$ cat src/rtl/mem_link_pkg.sv
// Shared types for the memory-over-UART receive path: receiver state encoding
// and the bytes-per-word helper.
package mem_link_pkg;

    typedef enum logic [2:0] {
        IDLE,
        WAIT_BYTE,
        WRITE,
        CHECK,
        DONE
    } rx_state_e;

    function automatic int unsigned BYTES_PER_WORD(input int unsigned word_len,
                                                   input int unsigned byte_len);
        return (word_len + byte_len - 1) / byte_len;
    endfunction

endpackage

$ cat src/rtl/mem_image_receiver_if.sv
// Control, UART-byte and memory-write signals of mem_image_receiver.
// The master side drives start/addresses/bytes; the slave side is the receiver.
interface mem_image_receiver_if #(
    parameter int unsigned MEM_WORD_LENGTH = 12,
    parameter int unsigned MEM_ADDR_LENGTH = 12,
    parameter int unsigned UART_WIDTH      = 8
);
    logic                       start;
    logic [MEM_ADDR_LENGTH-1:0] start_addr;
    logic [MEM_ADDR_LENGTH-1:0] end_addr;
    logic                       rxByteReady;
    logic [UART_WIDTH-1:0]      byteFromRx;
    logic                       memWrEn;
    logic [MEM_ADDR_LENGTH-1:0] mem_address;
    logic [MEM_WORD_LENGTH-1:0] dataToMem;
    logic                       busy;
    logic                       image_received;
    logic                       timeout_err;
    logic                       checksum_err;
    logic [MEM_ADDR_LENGTH:0]   words_written;

    modport master (
        output start, start_addr, end_addr, rxByteReady, byteFromRx,
        input  memWrEn, mem_address, dataToMem, busy, image_received,
               timeout_err, checksum_err, words_written
    );

    modport slave (
        input  start, start_addr, end_addr, rxByteReady, byteFromRx,
        output memWrEn, mem_address, dataToMem, busy, image_received,
               timeout_err, checksum_err, words_written
    );
endinterface

$ cat src/rtl/mem_image_receiver_word_assembler.sv
// Packs LSB-first bytes into a word register; word_c/last_c reflect the
// byte being loaded this cycle so the caller can register the full word.
module word_assembler
    import mem_link_pkg::*;
#(
    parameter int unsigned WORD_W = 12,
    parameter int unsigned BYTE_W = 8
) (
    input  logic              clk,
    input  logic              rst,
    input  logic              clear,
    input  logic              load,
    input  logic [BYTE_W-1:0] byte_in,
    output logic [WORD_W-1:0] word_c,
    output logic              last_c
);
    localparam int unsigned BPW   = BYTES_PER_WORD(WORD_W, BYTE_W);
    localparam int unsigned ASM_W = BPW * BYTE_W;
    localparam int unsigned IDX_W = (BPW > 1) ? $clog2(BPW) : 1;
    localparam logic [IDX_W-1:0] IDX_LAST = IDX_W'(BPW - 1);

    logic [ASM_W-1:0] asm_q;
    logic [ASM_W-1:0] asm_d;
    logic [IDX_W-1:0] idx_q;

    // Next assembly value with the incoming byte dropped into its slot
    always_comb begin
        asm_d = asm_q;
        if (load) begin
            asm_d[32'(idx_q) * BYTE_W +: BYTE_W] = byte_in;
        end
        last_c = load && (idx_q == IDX_LAST);
        word_c = asm_d[WORD_W-1:0];
    end

    always_ff @(posedge clk or posedge rst) begin
        if (rst) begin
            asm_q <= '0;
            idx_q <= '0;
        end else if (clear) begin
            asm_q <= '0;
            idx_q <= '0;
        end else if (load) begin
            asm_q <= asm_d;
            idx_q <= last_c ? '0 : idx_q + IDX_W'(1);
        end
    end
endmodule

$ cat src/rtl/mem_image_receiver.sv
// Receives a memory image as UART bytes and writes it word by word from start_addr
// to end_addr. Optional trailing XOR checksum byte: define MEM_IMAGE_CHECKSUM_EN.
module mem_image_receiver
    import mem_link_pkg::*;
#(
    parameter int unsigned MEM_WORD_LENGTH = 12,
    parameter int unsigned MEM_DEPTH       = 4096,
    parameter int unsigned MEM_ADDR_LENGTH = $clog2(MEM_DEPTH),
    parameter int unsigned UART_WIDTH      = 8,
    parameter int unsigned TIMEOUT_CYCLES  = 1000000
) (
    input logic                 clk,
    input logic                 rst,
    mem_image_receiver_if.slave bus
);
    localparam int unsigned AW      = MEM_ADDR_LENGTH;
    localparam int unsigned CW      = MEM_ADDR_LENGTH + 1;
    localparam int unsigned WW      = MEM_WORD_LENGTH;
    localparam int unsigned BW      = UART_WIDTH;
    localparam int unsigned TIMER_W = (TIMEOUT_CYCLES > 1) ? $clog2(TIMEOUT_CYCLES) : 1;
    localparam bit          TIMEOUT_EN = (TIMEOUT_CYCLES > 0);
    localparam logic [TIMER_W-1:0] TIMER_LAST =
        TIMER_W'((TIMEOUT_CYCLES > 0) ? TIMEOUT_CYCLES - 1 : 0);

    rx_state_e         state_q, state_d;
    logic [AW-1:0]     addr_q, addr_d;
    logic [AW-1:0]     end_q, end_d;
    logic [TIMER_W-1:0] timer_q, timer_d;
    logic [CW-1:0]     written_q, written_d;
    logic [WW-1:0]     data_q, data_d;
    logic              wr_en_q, wr_en_d;
    logic              done_q, done_d;
    logic              busy_q, busy_d;
    logic              tmo_q, tmo_d;
    logic              pend_valid_q, pend_valid_d;
    logic [BW-1:0]     pend_byte_q, pend_byte_d;
`ifdef MEM_IMAGE_CHECKSUM_EN
    logic [BW-1:0]     csum_q, csum_d;
    logic              cerr_q, cerr_d;
`endif

    logic              byte_avail_c;
    logic [BW-1:0]     byte_c;
    logic              asm_clear_c;
    logic              asm_load_c;
    logic [WW-1:0]     asm_word_c;
    logic              asm_last_c;

    // A byte held over from a WRITE cycle is always consumed before a live one
    assign byte_avail_c = pend_valid_q | bus.rxByteReady;
    assign byte_c       = pend_valid_q ? pend_byte_q : bus.byteFromRx;

    word_assembler #(
        .WORD_W (WW),
        .BYTE_W (BW)
    ) u_asm (
        .clk     (clk),
        .rst     (rst),
        .clear   (asm_clear_c),
        .load    (asm_load_c),
        .byte_in (byte_c),
        .word_c  (asm_word_c),
        .last_c  (asm_last_c)
    );

    always_comb begin
        state_d      = state_q;
        addr_d       = addr_q;
        end_d        = end_q;
        timer_d      = timer_q;
        written_d    = written_q;
        data_d       = data_q;
        wr_en_d      = 1'b0;
        done_d       = 1'b0;
        tmo_d        = tmo_q;
        pend_valid_d = pend_valid_q;
        pend_byte_d  = pend_byte_q;
        asm_clear_c  = 1'b0;
        asm_load_c   = 1'b0;
`ifdef MEM_IMAGE_CHECKSUM_EN
        csum_d       = csum_q;
        cerr_d       = cerr_q;
`endif

        case (state_q)
            IDLE: begin
                pend_valid_d = 1'b0;
                if (bus.start) begin
                    addr_d      = bus.start_addr;
                    end_d       = bus.end_addr;
                    timer_d     = '0;
                    written_d   = '0;
                    tmo_d       = 1'b0;
                    asm_clear_c = 1'b1;
`ifdef MEM_IMAGE_CHECKSUM_EN
                    csum_d      = '0;
                    cerr_d      = 1'b0;
`endif
                    state_d     = WAIT_BYTE;
                end
            end

            WAIT_BYTE: begin
                if (byte_avail_c) begin
                    asm_load_c = 1'b1;
                    timer_d    = '0;
`ifdef MEM_IMAGE_CHECKSUM_EN
                    csum_d     = csum_q ^ byte_c;
`endif
                    if (pend_valid_q) begin
                        pend_valid_d = bus.rxByteReady;
                        if (bus.rxByteReady) pend_byte_d = bus.byteFromRx;
                    end
                    if (asm_last_c) begin
                        wr_en_d = 1'b1;
                        data_d  = asm_word_c;
                        state_d = WRITE;
                    end
                end else if (TIMEOUT_EN && (timer_q == TIMER_LAST)) begin
                    tmo_d   = 1'b1;
                    state_d = IDLE;
                end else if (TIMEOUT_EN) begin
                    timer_d = timer_q + TIMER_W'(1);
                end
            end

            WRITE: begin
                written_d   = written_q + CW'(1);
                asm_clear_c = 1'b1;
                if (bus.rxByteReady) begin
                    pend_valid_d = 1'b1;
                    pend_byte_d  = bus.byteFromRx;
                end
                if (addr_q == end_q) begin
`ifdef MEM_IMAGE_CHECKSUM_EN
                    state_d = CHECK;
`else
                    done_d  = 1'b1;
                    state_d = DONE;
`endif
                end else begin
                    addr_d  = addr_q + AW'(1);
                    state_d = WAIT_BYTE;
                end
            end

`ifdef MEM_IMAGE_CHECKSUM_EN
            // Trailing byte must equal the XOR of every data byte
            CHECK: begin
                if (byte_avail_c) begin
                    timer_d = '0;
                    cerr_d  = (byte_c != csum_q);
                    if (pend_valid_q) begin
                        pend_valid_d = bus.rxByteReady;
                        if (bus.rxByteReady) pend_byte_d = bus.byteFromRx;
                    end
                    done_d  = 1'b1;
                    state_d = DONE;
                end else if (TIMEOUT_EN && (timer_q == TIMER_LAST)) begin
                    tmo_d   = 1'b1;
                    state_d = IDLE;
                end else if (TIMEOUT_EN) begin
                    timer_d = timer_q + TIMER_W'(1);
                end
            end
`endif

            DONE: begin
                pend_valid_d = 1'b0;
                state_d      = IDLE;
            end

            default: begin
                state_d = IDLE;
            end
        endcase

        busy_d = (state_d != IDLE);
    end

    always_ff @(posedge clk or posedge rst) begin
        if (rst) begin
            state_q      <= IDLE;
            addr_q       <= '0;
            end_q        <= '0;
            timer_q      <= '0;
            written_q    <= '0;
            data_q       <= '0;
            wr_en_q      <= 1'b0;
            done_q       <= 1'b0;
            busy_q       <= 1'b0;
            tmo_q        <= 1'b0;
            pend_valid_q <= 1'b0;
            pend_byte_q  <= '0;
`ifdef MEM_IMAGE_CHECKSUM_EN
            csum_q       <= '0;
            cerr_q       <= 1'b0;
`endif
        end else begin
            state_q      <= state_d;
            addr_q       <= addr_d;
            end_q        <= end_d;
            timer_q      <= timer_d;
            written_q    <= written_d;
            data_q       <= data_d;
            wr_en_q      <= wr_en_d;
            done_q       <= done_d;
            busy_q       <= busy_d;
            tmo_q        <= tmo_d;
            pend_valid_q <= pend_valid_d;
            pend_byte_q  <= pend_byte_d;
`ifdef MEM_IMAGE_CHECKSUM_EN
            csum_q       <= csum_d;
            cerr_q       <= cerr_d;
`endif
        end
    end

    assign bus.memWrEn        = wr_en_q;
    assign bus.mem_address    = addr_q;
    assign bus.dataToMem      = data_q;
    assign bus.busy           = busy_q;
    assign bus.image_received = done_q;
    assign bus.timeout_err    = tmo_q;
    assign bus.words_written  = written_q;
`ifdef MEM_IMAGE_CHECKSUM_EN
    assign bus.checksum_err   = cerr_q;
`else
    assign bus.checksum_err   = 1'b0;
`endif
endmodule
$ cat src/flat_wrapper.sv
// flat-port wrapper written by rule: the top's interface ports become plain ports
module mem_image_receiver_flat import mem_link_pkg::*;
#(
    parameter int unsigned MEM_WORD_LENGTH = 12,
    parameter int unsigned MEM_DEPTH       = 4096,
    parameter int unsigned MEM_ADDR_LENGTH = $clog2(MEM_DEPTH),
    parameter int unsigned UART_WIDTH      = 8,
    parameter int unsigned TIMEOUT_CYCLES  = 1000000
)
  (clk, rst, bus_start, bus_start_addr, bus_end_addr, bus_rxByteReady, bus_byteFromRx, bus_memWrEn, bus_mem_address, bus_dataToMem, bus_busy, bus_image_received, bus_timeout_err, bus_checksum_err, bus_words_written);
  mem_image_receiver_if #(.MEM_WORD_LENGTH(MEM_WORD_LENGTH), .MEM_ADDR_LENGTH(MEM_ADDR_LENGTH), .UART_WIDTH(UART_WIDTH)) bus_i ();
  input logic clk;
  input logic rst;
  input wire logic [$bits(bus_i.start)-1:0] bus_start;
  input wire logic [$bits(bus_i.start_addr)-1:0] bus_start_addr;
  input wire logic [$bits(bus_i.end_addr)-1:0] bus_end_addr;
  input wire logic [$bits(bus_i.rxByteReady)-1:0] bus_rxByteReady;
  input wire logic [$bits(bus_i.byteFromRx)-1:0] bus_byteFromRx;
  output wire logic [$bits(bus_i.memWrEn)-1:0] bus_memWrEn;
  output wire logic [$bits(bus_i.mem_address)-1:0] bus_mem_address;
  output wire logic [$bits(bus_i.dataToMem)-1:0] bus_dataToMem;
  output wire logic [$bits(bus_i.busy)-1:0] bus_busy;
  output wire logic [$bits(bus_i.image_received)-1:0] bus_image_received;
  output wire logic [$bits(bus_i.timeout_err)-1:0] bus_timeout_err;
  output wire logic [$bits(bus_i.checksum_err)-1:0] bus_checksum_err;
  output wire logic [$bits(bus_i.words_written)-1:0] bus_words_written;
  assign bus_i.start = bus_start;
  assign bus_i.start_addr = bus_start_addr;
  assign bus_i.end_addr = bus_end_addr;
  assign bus_i.rxByteReady = bus_rxByteReady;
  assign bus_i.byteFromRx = bus_byteFromRx;
  assign bus_memWrEn = bus_i.memWrEn;
  assign bus_mem_address = bus_i.mem_address;
  assign bus_dataToMem = bus_i.dataToMem;
  assign bus_busy = bus_i.busy;
  assign bus_image_received = bus_i.image_received;
  assign bus_timeout_err = bus_i.timeout_err;
  assign bus_checksum_err = bus_i.checksum_err;
  assign bus_words_written = bus_i.words_written;
  mem_image_receiver #(.MEM_WORD_LENGTH(MEM_WORD_LENGTH), .MEM_DEPTH(MEM_DEPTH), .MEM_ADDR_LENGTH(MEM_ADDR_LENGTH), .UART_WIDTH(UART_WIDTH), .TIMEOUT_CYCLES(TIMEOUT_CYCLES)) u_core (.clk(clk), .rst(rst), .bus(bus_i));
endmodule
$ cat config.mk
export PLATFORM = asap7
export DESIGN_NAME = mem_image_receiver_flat
export DESIGN_NICKNAME = d
export VERILOG_FILES = /design/src/rtl/mem_link_pkg.sv /design/src/rtl/mem_image_receiver_if.sv /design/src/rtl/mem_image_receiver_word_assembler.sv /design/src/rtl/mem_image_receiver.sv /design/src/flat_wrapper.sv
export SDC_FILE = /design/constraint.sdc
export NUM_CORES = 1
export LEC_CHECK = 0
export CELL_PAD_IN_SITES_DETAIL_PLACEMENT = 0
export CELL_PAD_IN_SITES_GLOBAL_PLACEMENT = 1
export CORE_ASPECT_RATIO = 1.4
export CORE_MARGIN = 1.2
export CORE_UTILIZATION = 46
export CORNER = BC
export CTS_CLUSTER_SIZE = 40
export DETAILED_ROUTE_END_ITERATION = 12
export DONT_BUFFER_PORTS = 1
export GPL_ROUTABILITY_DRIVEN = 0
export HOLD_SLACK_MARGIN = 8.0
export PLACE_DENSITY = 0.86
export SYNTH_ARGS = -nofsm -noshare
export SYNTH_HDL_FRONTEND = slang
export SYNTH_HIERARCHICAL = 1
export SYNTH_MINIMUM_KEEP_SIZE = 0
export SYNTH_SLANG_ARGS = --single-unit
$ cat constraint.sdc
# times in ps, capacitances in fF
create_clock -name clk -period 270 [get_ports clk]
set_input_delay 54 -clock clk [delete_from_list [all_inputs] [get_ports clk]]
set_output_delay 54 -clock clk [all_outputs]
set_load 0.5 [all_outputs]
==> results.cfg, run 1 <==
[run_status]
status = completed

[routing]
drt_wl_total_um = 1580
drtIter0Drc = 181
firstDrtPassIters = 3
dr_total_vias = 5294
routedWlPerCell_um = 2.04
viasPerCell = 6.82
drcViolationCount = 0
antenna_left = 0

[sta]
max_freq_mhz = 3840
fin_setup_tns_ps = 0
worst_pin_slew_ps = 110
finalSetupViolCount = 0
maxSlewViolCount = 0
finalHoldViolations = 0
rsz0062_at_grt = no
relSlewSlack_pct = 65.7
period_share_pct = 96.4
setup_slack_ps = 9.76
finalCriticalPeriod_ps = 260
finalClockSkew_ps = 4.03

[clock_network]
cts_setup_buffers = 0
htree_levels = 3
numClockSinks = 96
cts_buffer_depth = 2
clk_root_buffer_cell = BUFx4
clk_latency_ps = 50
cts_inserted_buffers = 9
postCtsHoldBufs = 24
clk_pin_slew_ps = 23
cts_resized = 0
cts_tree = built

[placed_design]
port_buffers = 0
dp_slack_ps = 16.3
dp_hpwl_um = 1190

[critical_path]
crit_path_frequent_cell = OR5x1
cp_cell_sequence = OR4x2 -> OR5x1 -> OR5x1 -> OR5x1 -> OAI21x1 -> AND3x2
crit_path_top_delay_cell = DFFASRHQNx1
max_stage_delay_ps = 55
crit_type = reg2reg
end_kind = register
worstPathRequired_ps = 306
startpoint_type = register
startpoint = u_core/timer_q[1]
rr_startpoint = u_core/timer_q[1]
reg2regPathDepth = 6
cp.arrival_ps = 296
crit_path_max_fanout = 6

[finish]
fin_util_pct = 53.7
seq_area_um2 = 36.4
drive_above_1_share_pct = 29.4
n_antenna_cell = 0
multi_input_area_um2 = 35.9
synthToLayoutAreaGrowth_pct = 13.7
nFillCells = 856
final_nets = 695

[power_and_ir_drop]
leakage_nw = 41.9
p_clk_share_pct = 16.0
pwr-share-comb_pct = 46.2
p_switching_w = 0.000805
irDropWorstVdd_v = 0.00933
seqPwrFrac_pct = 37.9
internal_power_w = 0.00135
netSwitchingFraction_pct = 37.4
power_density_mw_per_mm2 = 24300

[global_route]
track_usage_pct = 8.09
grt-ovfl-total = 0
grt_pass1_wl_um = 2560
first_global_vias = 5094
grt_max_degree = 47

[floorplanning]
coreArea_um2 = 165
rows = 56
dieArea_um2 = 238
die_w_um = 13.4
io_pins = 78
start_util_pct = 47.2
die_y_um = 17.8

[hold_path]
min-delay-start = bus_byteFromRx[5]
min_path_type = in2reg
hold_path_depth = 2

[logic_synthesis]
ys_ff_latch = 96
yosys-top-cells-area = DFFASRHQNx1 47%, OA21x2 8.7%, NAND2x1 5.5%
yosys.area_share.simple_pct = 18.6
yosysUniqueCellTypes = 38
yosysTopAreaCell = DFFASRHQNx1
synth_fa_ha_area_share_pct = 0
synth_ff_type = DFFASRHQNx1
synth_compound_area_share_pct = 24.4
synth_comb_area_leader = compound AO/OA/AOI/OAI gates
synth_commonest_cells = 96 x DFFASRHQNx1, 67 x INVx1, 66 x OA21x2, 49 x NAND2x1, 44 x AO21x1
syn_area_um2 = 77.9
yosysMostFrequentCell = DFFASRHQNx1
synth_xor_xnor_area_share_pct = 3.09
netlist_instances = 542
ys_warn_count = 34
synth_top_area_share_pct = 46.7
syn_area_per_cell_um2 = 0.144
ys_seq_area_share_pct = 46.7
async_reset_ff_share_pct = 100

[flow_run]
drv_cap = 0
-- cells by family after synthesis --
group	count (synthesis)
compound gates	181
other cells	3
simple gates	149
xor+xnor	15
buf+inv	98
flops	96
-- final timing paths --
kind	endpoint	slack, ps
min in group asynchronous	u_core/pend_byte_q[3]	19
setup reg to reg	u_core/timer_q[19]	10
hold reg to reg	u_core/timer_q[6]	43
hold / removal	u_core/pend_byte_q[5]	16
max in group asynchronous	u_core/timer_q[3]	191
setup / recovery	u_core/timer_q[19]	10
-- cells in the final DEF, fill, tap and decap left out, types with 3 or more instances in the layout --
cell type | synthesis | layout
NAND2x1 | 49 | 49
OA211x2 | 24 | 24
OR4x2 | 3 | 3
BUFx3 | 3 | 17
OR5x1 | 8 | 8
XOR2x2 | 7 | 7
BUFx2 | 26 | 24
AND5x1 | 3 | 3
XNOR2x2 | 8 | 8
AO21x1 | 44 | 44
OR4x1 | 10 | 10
OR3x1 | 18 | 18
AOI21x1 | 7 | 7
TIEHIx1 | 2 | 96
DFFASRHQNx1 | 96 | 96
OAI21x1 | 26 | 26
AND3x1 | 12 | 12
AND2x2 | 6 | 6
BUFx4 | 0 | 9
OR2x2 | 9 | 9
OA21x2 | 66 | 66
NAND2x2 | 4 | 4
AO32x1 | 10 | 10
OR3x4 | 3 | 3
NOR3x1 | 4 | 4
NOR2x1 | 10 | 10
AND4x1 | 5 | 5
INVx1 | 67 | 66
-- power by group through the flow --
stage | registers (W) | logic (W) | clock network, W
finish | 0.000815 | 0.000993 | 0.000344
global route | 0.000826 | 0.00104 | 0.000362
CTS | 0.000816 | 0.000997 | 0.000350
detailed placement | 0.000832 | 0.000984 | 0
global placement | 0.000829 | 0.000975 | 0
floorplan | 0.000822 | 0.000892 | 0
-- final cells by class --
type / count / area share (%)
clock buffers: 11 / 1.56
clock inverters: 5 / 1.07
inverters: 67 / 3.33
multi-input cells: 345 / 40.5
flip-flops and latches: 96 / 41.1
well taps: 112 / 3.69
tie cells: 97 / 4.79
repair buffers: 43 / 3.98
-- sequential cells by signal (all words and copies together), names as in the netlist --
signal	cells
u_core/bus.dataToMem	12
u_core/u_asm/idx_q	1
u_core/pend_valid_q	1
u_core/bus.mem_address	12
u_core/state_q	1
u_core/u_asm/asm_q	12
u_core/bus.busy	1
u_core/bus.memWrEn	1
u_core/bus.timeout_err	1
u_core/pend_byte_q	8
u_core/end_q	12
u_core/bus.image_received	1
u_core/bus.words_written	13
u_core/timer_q	20
-- metal layers --
metal | GRT usage [%] | vias up | wire length [um]
M1 | - | 2006 | -
M2 | 16.6 | 3002 | 542
M3 | 17.9 | 240 | 865
M4 | 2.49 | 46 | 125
M5 | 2.12 | 0 | 46
M6 | 0 | 0 | 0
M7 | 0 | - | 0
-- metrics by stage --
stage	total power [W]	hold WS, ps	instance area, um2	std cells
after detailed placement	0.00182	42.4	84.5	736
after floorplan	0.00171	40.0	82.0	636
final	0.00215	15.6	88.6	776
after global routing	0.00223	12.6	88.6	776
after global placement	0.00180	41.9	84.5	736
after CTS	0.00216	13.8	88.6	776
-- worst max-delay path: cells and delay by family, from the launching register on --
kind               cells  cell delay [ps]
and+or+nand+nor        5              179
DFF                    1               55
AOI/OAI and AO/OA      1               11
Power figures use the tool's default switching activity.
==> inputs of run 2 (changes only) <==
Settings changed: PLACE_DENSITY 0.86 to not set, PLACE_DENSITY_LB_ADDON set to 0.12.
==> results.cfg, run 2 (synthesis gave the netlist of run 1 again) <==
[clock_network]
cts_inserted_buffers = 9
cts_buffer_depth = 2
clk_pin_slew_ps = 25
htree_levels = 3
clk_latency_ps = 51
cts_setup_buffers = 0
cts_tree = built
numClockSinks = 96
clk_root_buffer_cell = BUFx4

[finish]
drive_above_1_share_pct = 29.4
final_cell_area_um2 = 88.4
fin_util_pct = 53.6
n_antenna_cell = 0
largest_register_ffs = 20
layout_common_cells = 96 x DFFASRHQNx1, 96 x TIEHIx1, 66 x INVx1, 66 x OA21x2, 49 x NAND2x1
regMostFlops = u_core/timer_q
final_nets = 695
synthToLayoutAreaGrowth_pct = 13.5

[global_route]
grt-ovfl-total = 0
first_global_vias = 4951
track_usage_pct = 8.18
grt_max_degree = 30
grt_pass1_wl_um = 2560

[hold_path]
min_path_type = in2reg
hold_path_depth = 2
min-delay-start = bus_end_addr[4]
hold_path_end = u_core/end_q[4]

[placed_design]
dp_hpwl_um = 1200
dp_slack_ps = 16.9
placed_cell_area_um2 = 84.8
port_buffers = 0

[sta]
finalCriticalPeriod_ps = 261
setup_slack_ps = 9.44
period_share_pct = 96.5
max_freq_mhz = 3840
worst_pin_slew_ps = 109
finalHoldViolations = 0
rsz0062_at_grt = no
fin_setup_tns_ps = 0
maxSlewViolCount = 0
finalClockSkew_ps = 5.25
finalSetupViolCount = 0
relSlewSlack_pct = 65.9

[critical_path]
rrSetupSlack_ps = 9
cp_cell_sequence = OR4x2 -> NOR3x1 -> AND5x1 -> OAI21x1 -> NAND2x1 -> AND3x2
r2r-end = u_core/timer_q[19]
cp.arrival_ps = 296
max_stage_delay_ps = 54
crit_path_top_delay_cell = DFFASRHQNx1
rr_startpoint = u_core/timer_q[1]
startpoint_type = register
end_kind = register
worstPathRequired_ps = 305
reg2regPathDepth = 6
crit_type = reg2reg
crit_path_max_fanout = 15

[power_and_ir_drop]
power_w = 0.00215
leakage_nw = 42.1
irDropWorstVdd_v = 0.0109
power_density_mw_per_mm2 = 24300

[routing]
dr_total_vias = 5419
drtIter0Drc = 158
routedWlPerCell_um = 2.09
drcViolationCount = 0
viasPerCell = 6.98
firstDrtPassIters = 3
antenna_left = 0
drt_wl_total_um = 1620

[floorplanning]
start_util_pct = 47.2
die_w_um = 13.4
die_y_um = 17.8
dieArea_um2 = 238
rows = 56
io_pins = 78
coreArea_um2 = 165

[flow_run]
drv_cap = 0

[run_status]
status = completed
## run 2: cell count changes in the layout (fill, tap and decap cells not counted)
cell,change
BUFx6f,+2
INVx4,-1
BUFx8,+2
INVx5,+2
CKINVDCx5p33,-1
BUFx12,-2
BUFx2,-2
## run 2: worst max-delay path by stage
stage	start	end	slack, ps	cells after the start
CTS	u_core/timer_q[1]	u_core/timer_q[19]	12	6
floorplan	u_core/timer_q[0]	u_core/timer_q[19]	4	7
finish	u_core/timer_q[1]	u_core/timer_q[19]	9	6
detailed placement	u_core/timer_q[1]	u_core/timer_q[19]	17	6
global route	u_core/timer_q[1]	u_core/timer_q[19]	2	6
global placement	u_core/timer_q[1]	u_core/timer_q[19]	21	6
## run 2: final cells by class
class / count / area [um2]
Clock buffer: 11 / 1.27
Clock inverter: 5 / 0.744
Fill cell: 889 / 76.5
Inverter: 67 / 2.95
Multi-Input combinational cell: 345 / 35.9
Sequential cell: 96 / 36.4
Tap cell: 112 / 3.27
Tie cell: 97 / 4.24
Timing Repair Buffer: 43 / 3.67
## run 2: report_power, final
part | switching [W] | internal, W | total [W]
Sequential | 0.000135 | 0.000685 | 0.000821
Combinational | 0.000475 | 0.000522 | 0.000997
Clock | 0.000202 | 0.000130 | 0.000331
## run 2: through the flow
stage | hold slack (ps) | std cells
floorplan | 40.0 | 636
global placement | 42.2 | 738
detailed placement | 42.5 | 738
CTS | 14.3 | 776
global route | 12.2 | 776
finish | 15.4 | 776
## run 2: critical path: cells and delay by family (launching register included)
family,cells,cell delay (ps)
AND/OR/NAND/NOR,5,171
AO/OA/AOI/OAI,1,18
flip-flops,1,54
## run 2: routing by layer
metal	vias up	wire length, um	GRT usage (%)
M5	0	40	1.90
M7	-	0	0
M6	0	0	0
M2	3110	606	18.0
M3	254	839	17.4
M4	49	137	2.36
M1	2006	-	-
## run 2: timing repair
item / 4_1_cts / 5_1_grt
hold endpoints to repair: 30 / 0
hold buffers: 22 / 0
resized for setup: 0 / 0
==> inputs of run 3 (changes only) <==
==> constraint.sdc (replaced) <==
# times in ps, capacitances in fF
create_clock -name clk -period 270 [get_ports clk]
set_input_delay 27 -clock clk [delete_from_list [all_inputs] [get_ports clk]]
set_output_delay 27 -clock clk [all_outputs]
set_load 0.5 [all_outputs]
==> results.cfg, run 3 (synthesis gave the netlist of run 1 again) <==
[run_status]
status = completed

[routing]
antenna_left = 0
wl_m3_um = 866
dr_total_vias = 5677
viasPerCell = 6.73
routedWlPerCell_um = 1.97
drcViolationCount = 0
drt_wl_total_um = 1660
drtIter0Drc = 169
firstDrtPassIters = 4
wl_m4_um = 126
wl_m2_um = 626

[clock_network]
clk_pin_slew_ps = 23
cts_tree = built
clk_latency_ps = 51
cts_setup_buffers = 0
htree_levels = 3
cts_inserted_buffers = 9
cts_buffer_depth = 2
numClockSinks = 96
clk_root_buffer_cell = BUFx4

[sta]
maxSlewViolCount = 0
finalCriticalPeriod_ps = 259
period_share_pct = 96.0
whs_ps = 12.0
fin_setup_tns_ps = 0
finalHoldViolations = 0
rsz0062_at_grt = no
finalClockSkew_ps = 4.38
finalSetupViolCount = 0
worst_pin_slew_ps = 142
max_freq_mhz = 3860
relSlewSlack_pct = 55.7

[critical_path]
max_stage_delay_ps = 54
crit_path_frequent_cell = OR5x1
cp_cell_sequence = OR4x2 -> OR5x1 -> OR5x1 -> OR5x1 -> OAI21x1 -> AND3x2
crit_path_top_delay_cell = DFFASRHQNx1
end_kind = register
startpoint_type = register
crit_type = reg2reg
reg2regPathDepth = 6
worstPathRequired_ps = 306
cp.arrival_ps = 295
crit_path_max_fanout = 6

[placed_design]
placed_cell_area_um2 = 84.7
port_buffers = 0
dp_hpwl_um = 1200

[floorplanning]
die_y_um = 17.8
coreArea_um2 = 165
io_pins = 78
start_util_pct = 47.2
dieArea_um2 = 238
die_w_um = 13.4
rows = 56

[hold_path]
hold_path_depth = 4
min_path_type = in2reg

[finish]
regMostFlops = u_core/timer_q
n_antenna_cell = 0
synthToLayoutAreaGrowth_pct = 19.4
final_nets = 763
final_cell_area_um2 = 93.0
layout_common_cells = 96 x DFFASRHQNx1, 96 x TIEHIx1, 91 x BUFx2
drive_above_1_share_pct = 36.1
largest_register_ffs = 20

[global_route]
grt_max_degree = 40
grt-ovfl-total = 0
grt_pass1_wl_um = 2690
first_global_vias = 5277
track_usage_pct = 8.53

[flow_run]
drv_cap = 0

[power_and_ir_drop]
power_density_mw_per_mm2 = 23600
leakage_nw = 45.0
irDropWorstVdd_v = 0.0110
[run 3: final cells by class]
cell class,count,area (um2)
clock buffer,11,1.06
timing repair buffer,111,8.47
inverter,67,2.95
sequential,96,36.4
fill,909,71.9
tie,97,4.24
clock inverter,5,0.700
multi-input combinational,345,35.9
tap,112,3.27
[run 3: final timing paths]
kind	startpoint	to	slack, ps
worst min-delay path	bus_end_addr[4]	u_core/end_q[4]	12
worst max register to register	u_core/timer_q[1]	u_core/timer_q[19]	11
worst min register to register	u_core/timer_q[6]	u_core/timer_q[6]	43
min in group asynchronous	rst	u_core/u_asm/asm_q[4]	21
worst max-delay path	u_core/timer_q[1]	u_core/timer_q[19]	11
max in group asynchronous	rst	u_core/pend_byte_q[2]	170
[run 3: what timing repair did]
action	4_1_cts	5_1_grt
hold buffers	88	1
endpoints found under the setup margin	0	1
hold endpoints to repair	97	1
resized for setup	0	1
[run 3: critical path, delay by kind of cell (launching register included)]
family	cells	cell delay [ps]
AOI/OAI and AO/OA	1	11
and+or+nand+nor	5	179
DFF	1	54
[run 3: power breakdown]
group	internal, W	switching, W
registers	0.000685	0.000134
logic	0.000576	0.000500
clock network	0.000104	0.000196
[run 3: through the flow]
step	total power [W]	util, %	worst slack, ps	instances
2_1_floorplan	0.00171	-	4.11	636
3_3_place_gp	0.00182	51.3	21.2	739
3_5_place_dp	0.00182	51.3	15.7	739
4_1_cts	0.00220	56.3	10.9	843
5_1_grt	0.00228	56.4	4.29	844
6_report	0.00219	56.4	10.7	844
[run 3: metal layers]
| metal | global-route usage, % | share of wire, % | up-vias |
|---|---|---|---|
| M1 | - | - | 2142 |
| M2 | 18.9 | 38 | 3231 |
| M3 | 18.0 | 52 | 256 |
| M4 | 2.39 | 7.6 | 48 |
| M5 | 2.18 | 2.5 | 0 |
| M6 | 0 | 0 | 0 |
| M7 | 0 | 0 | - |
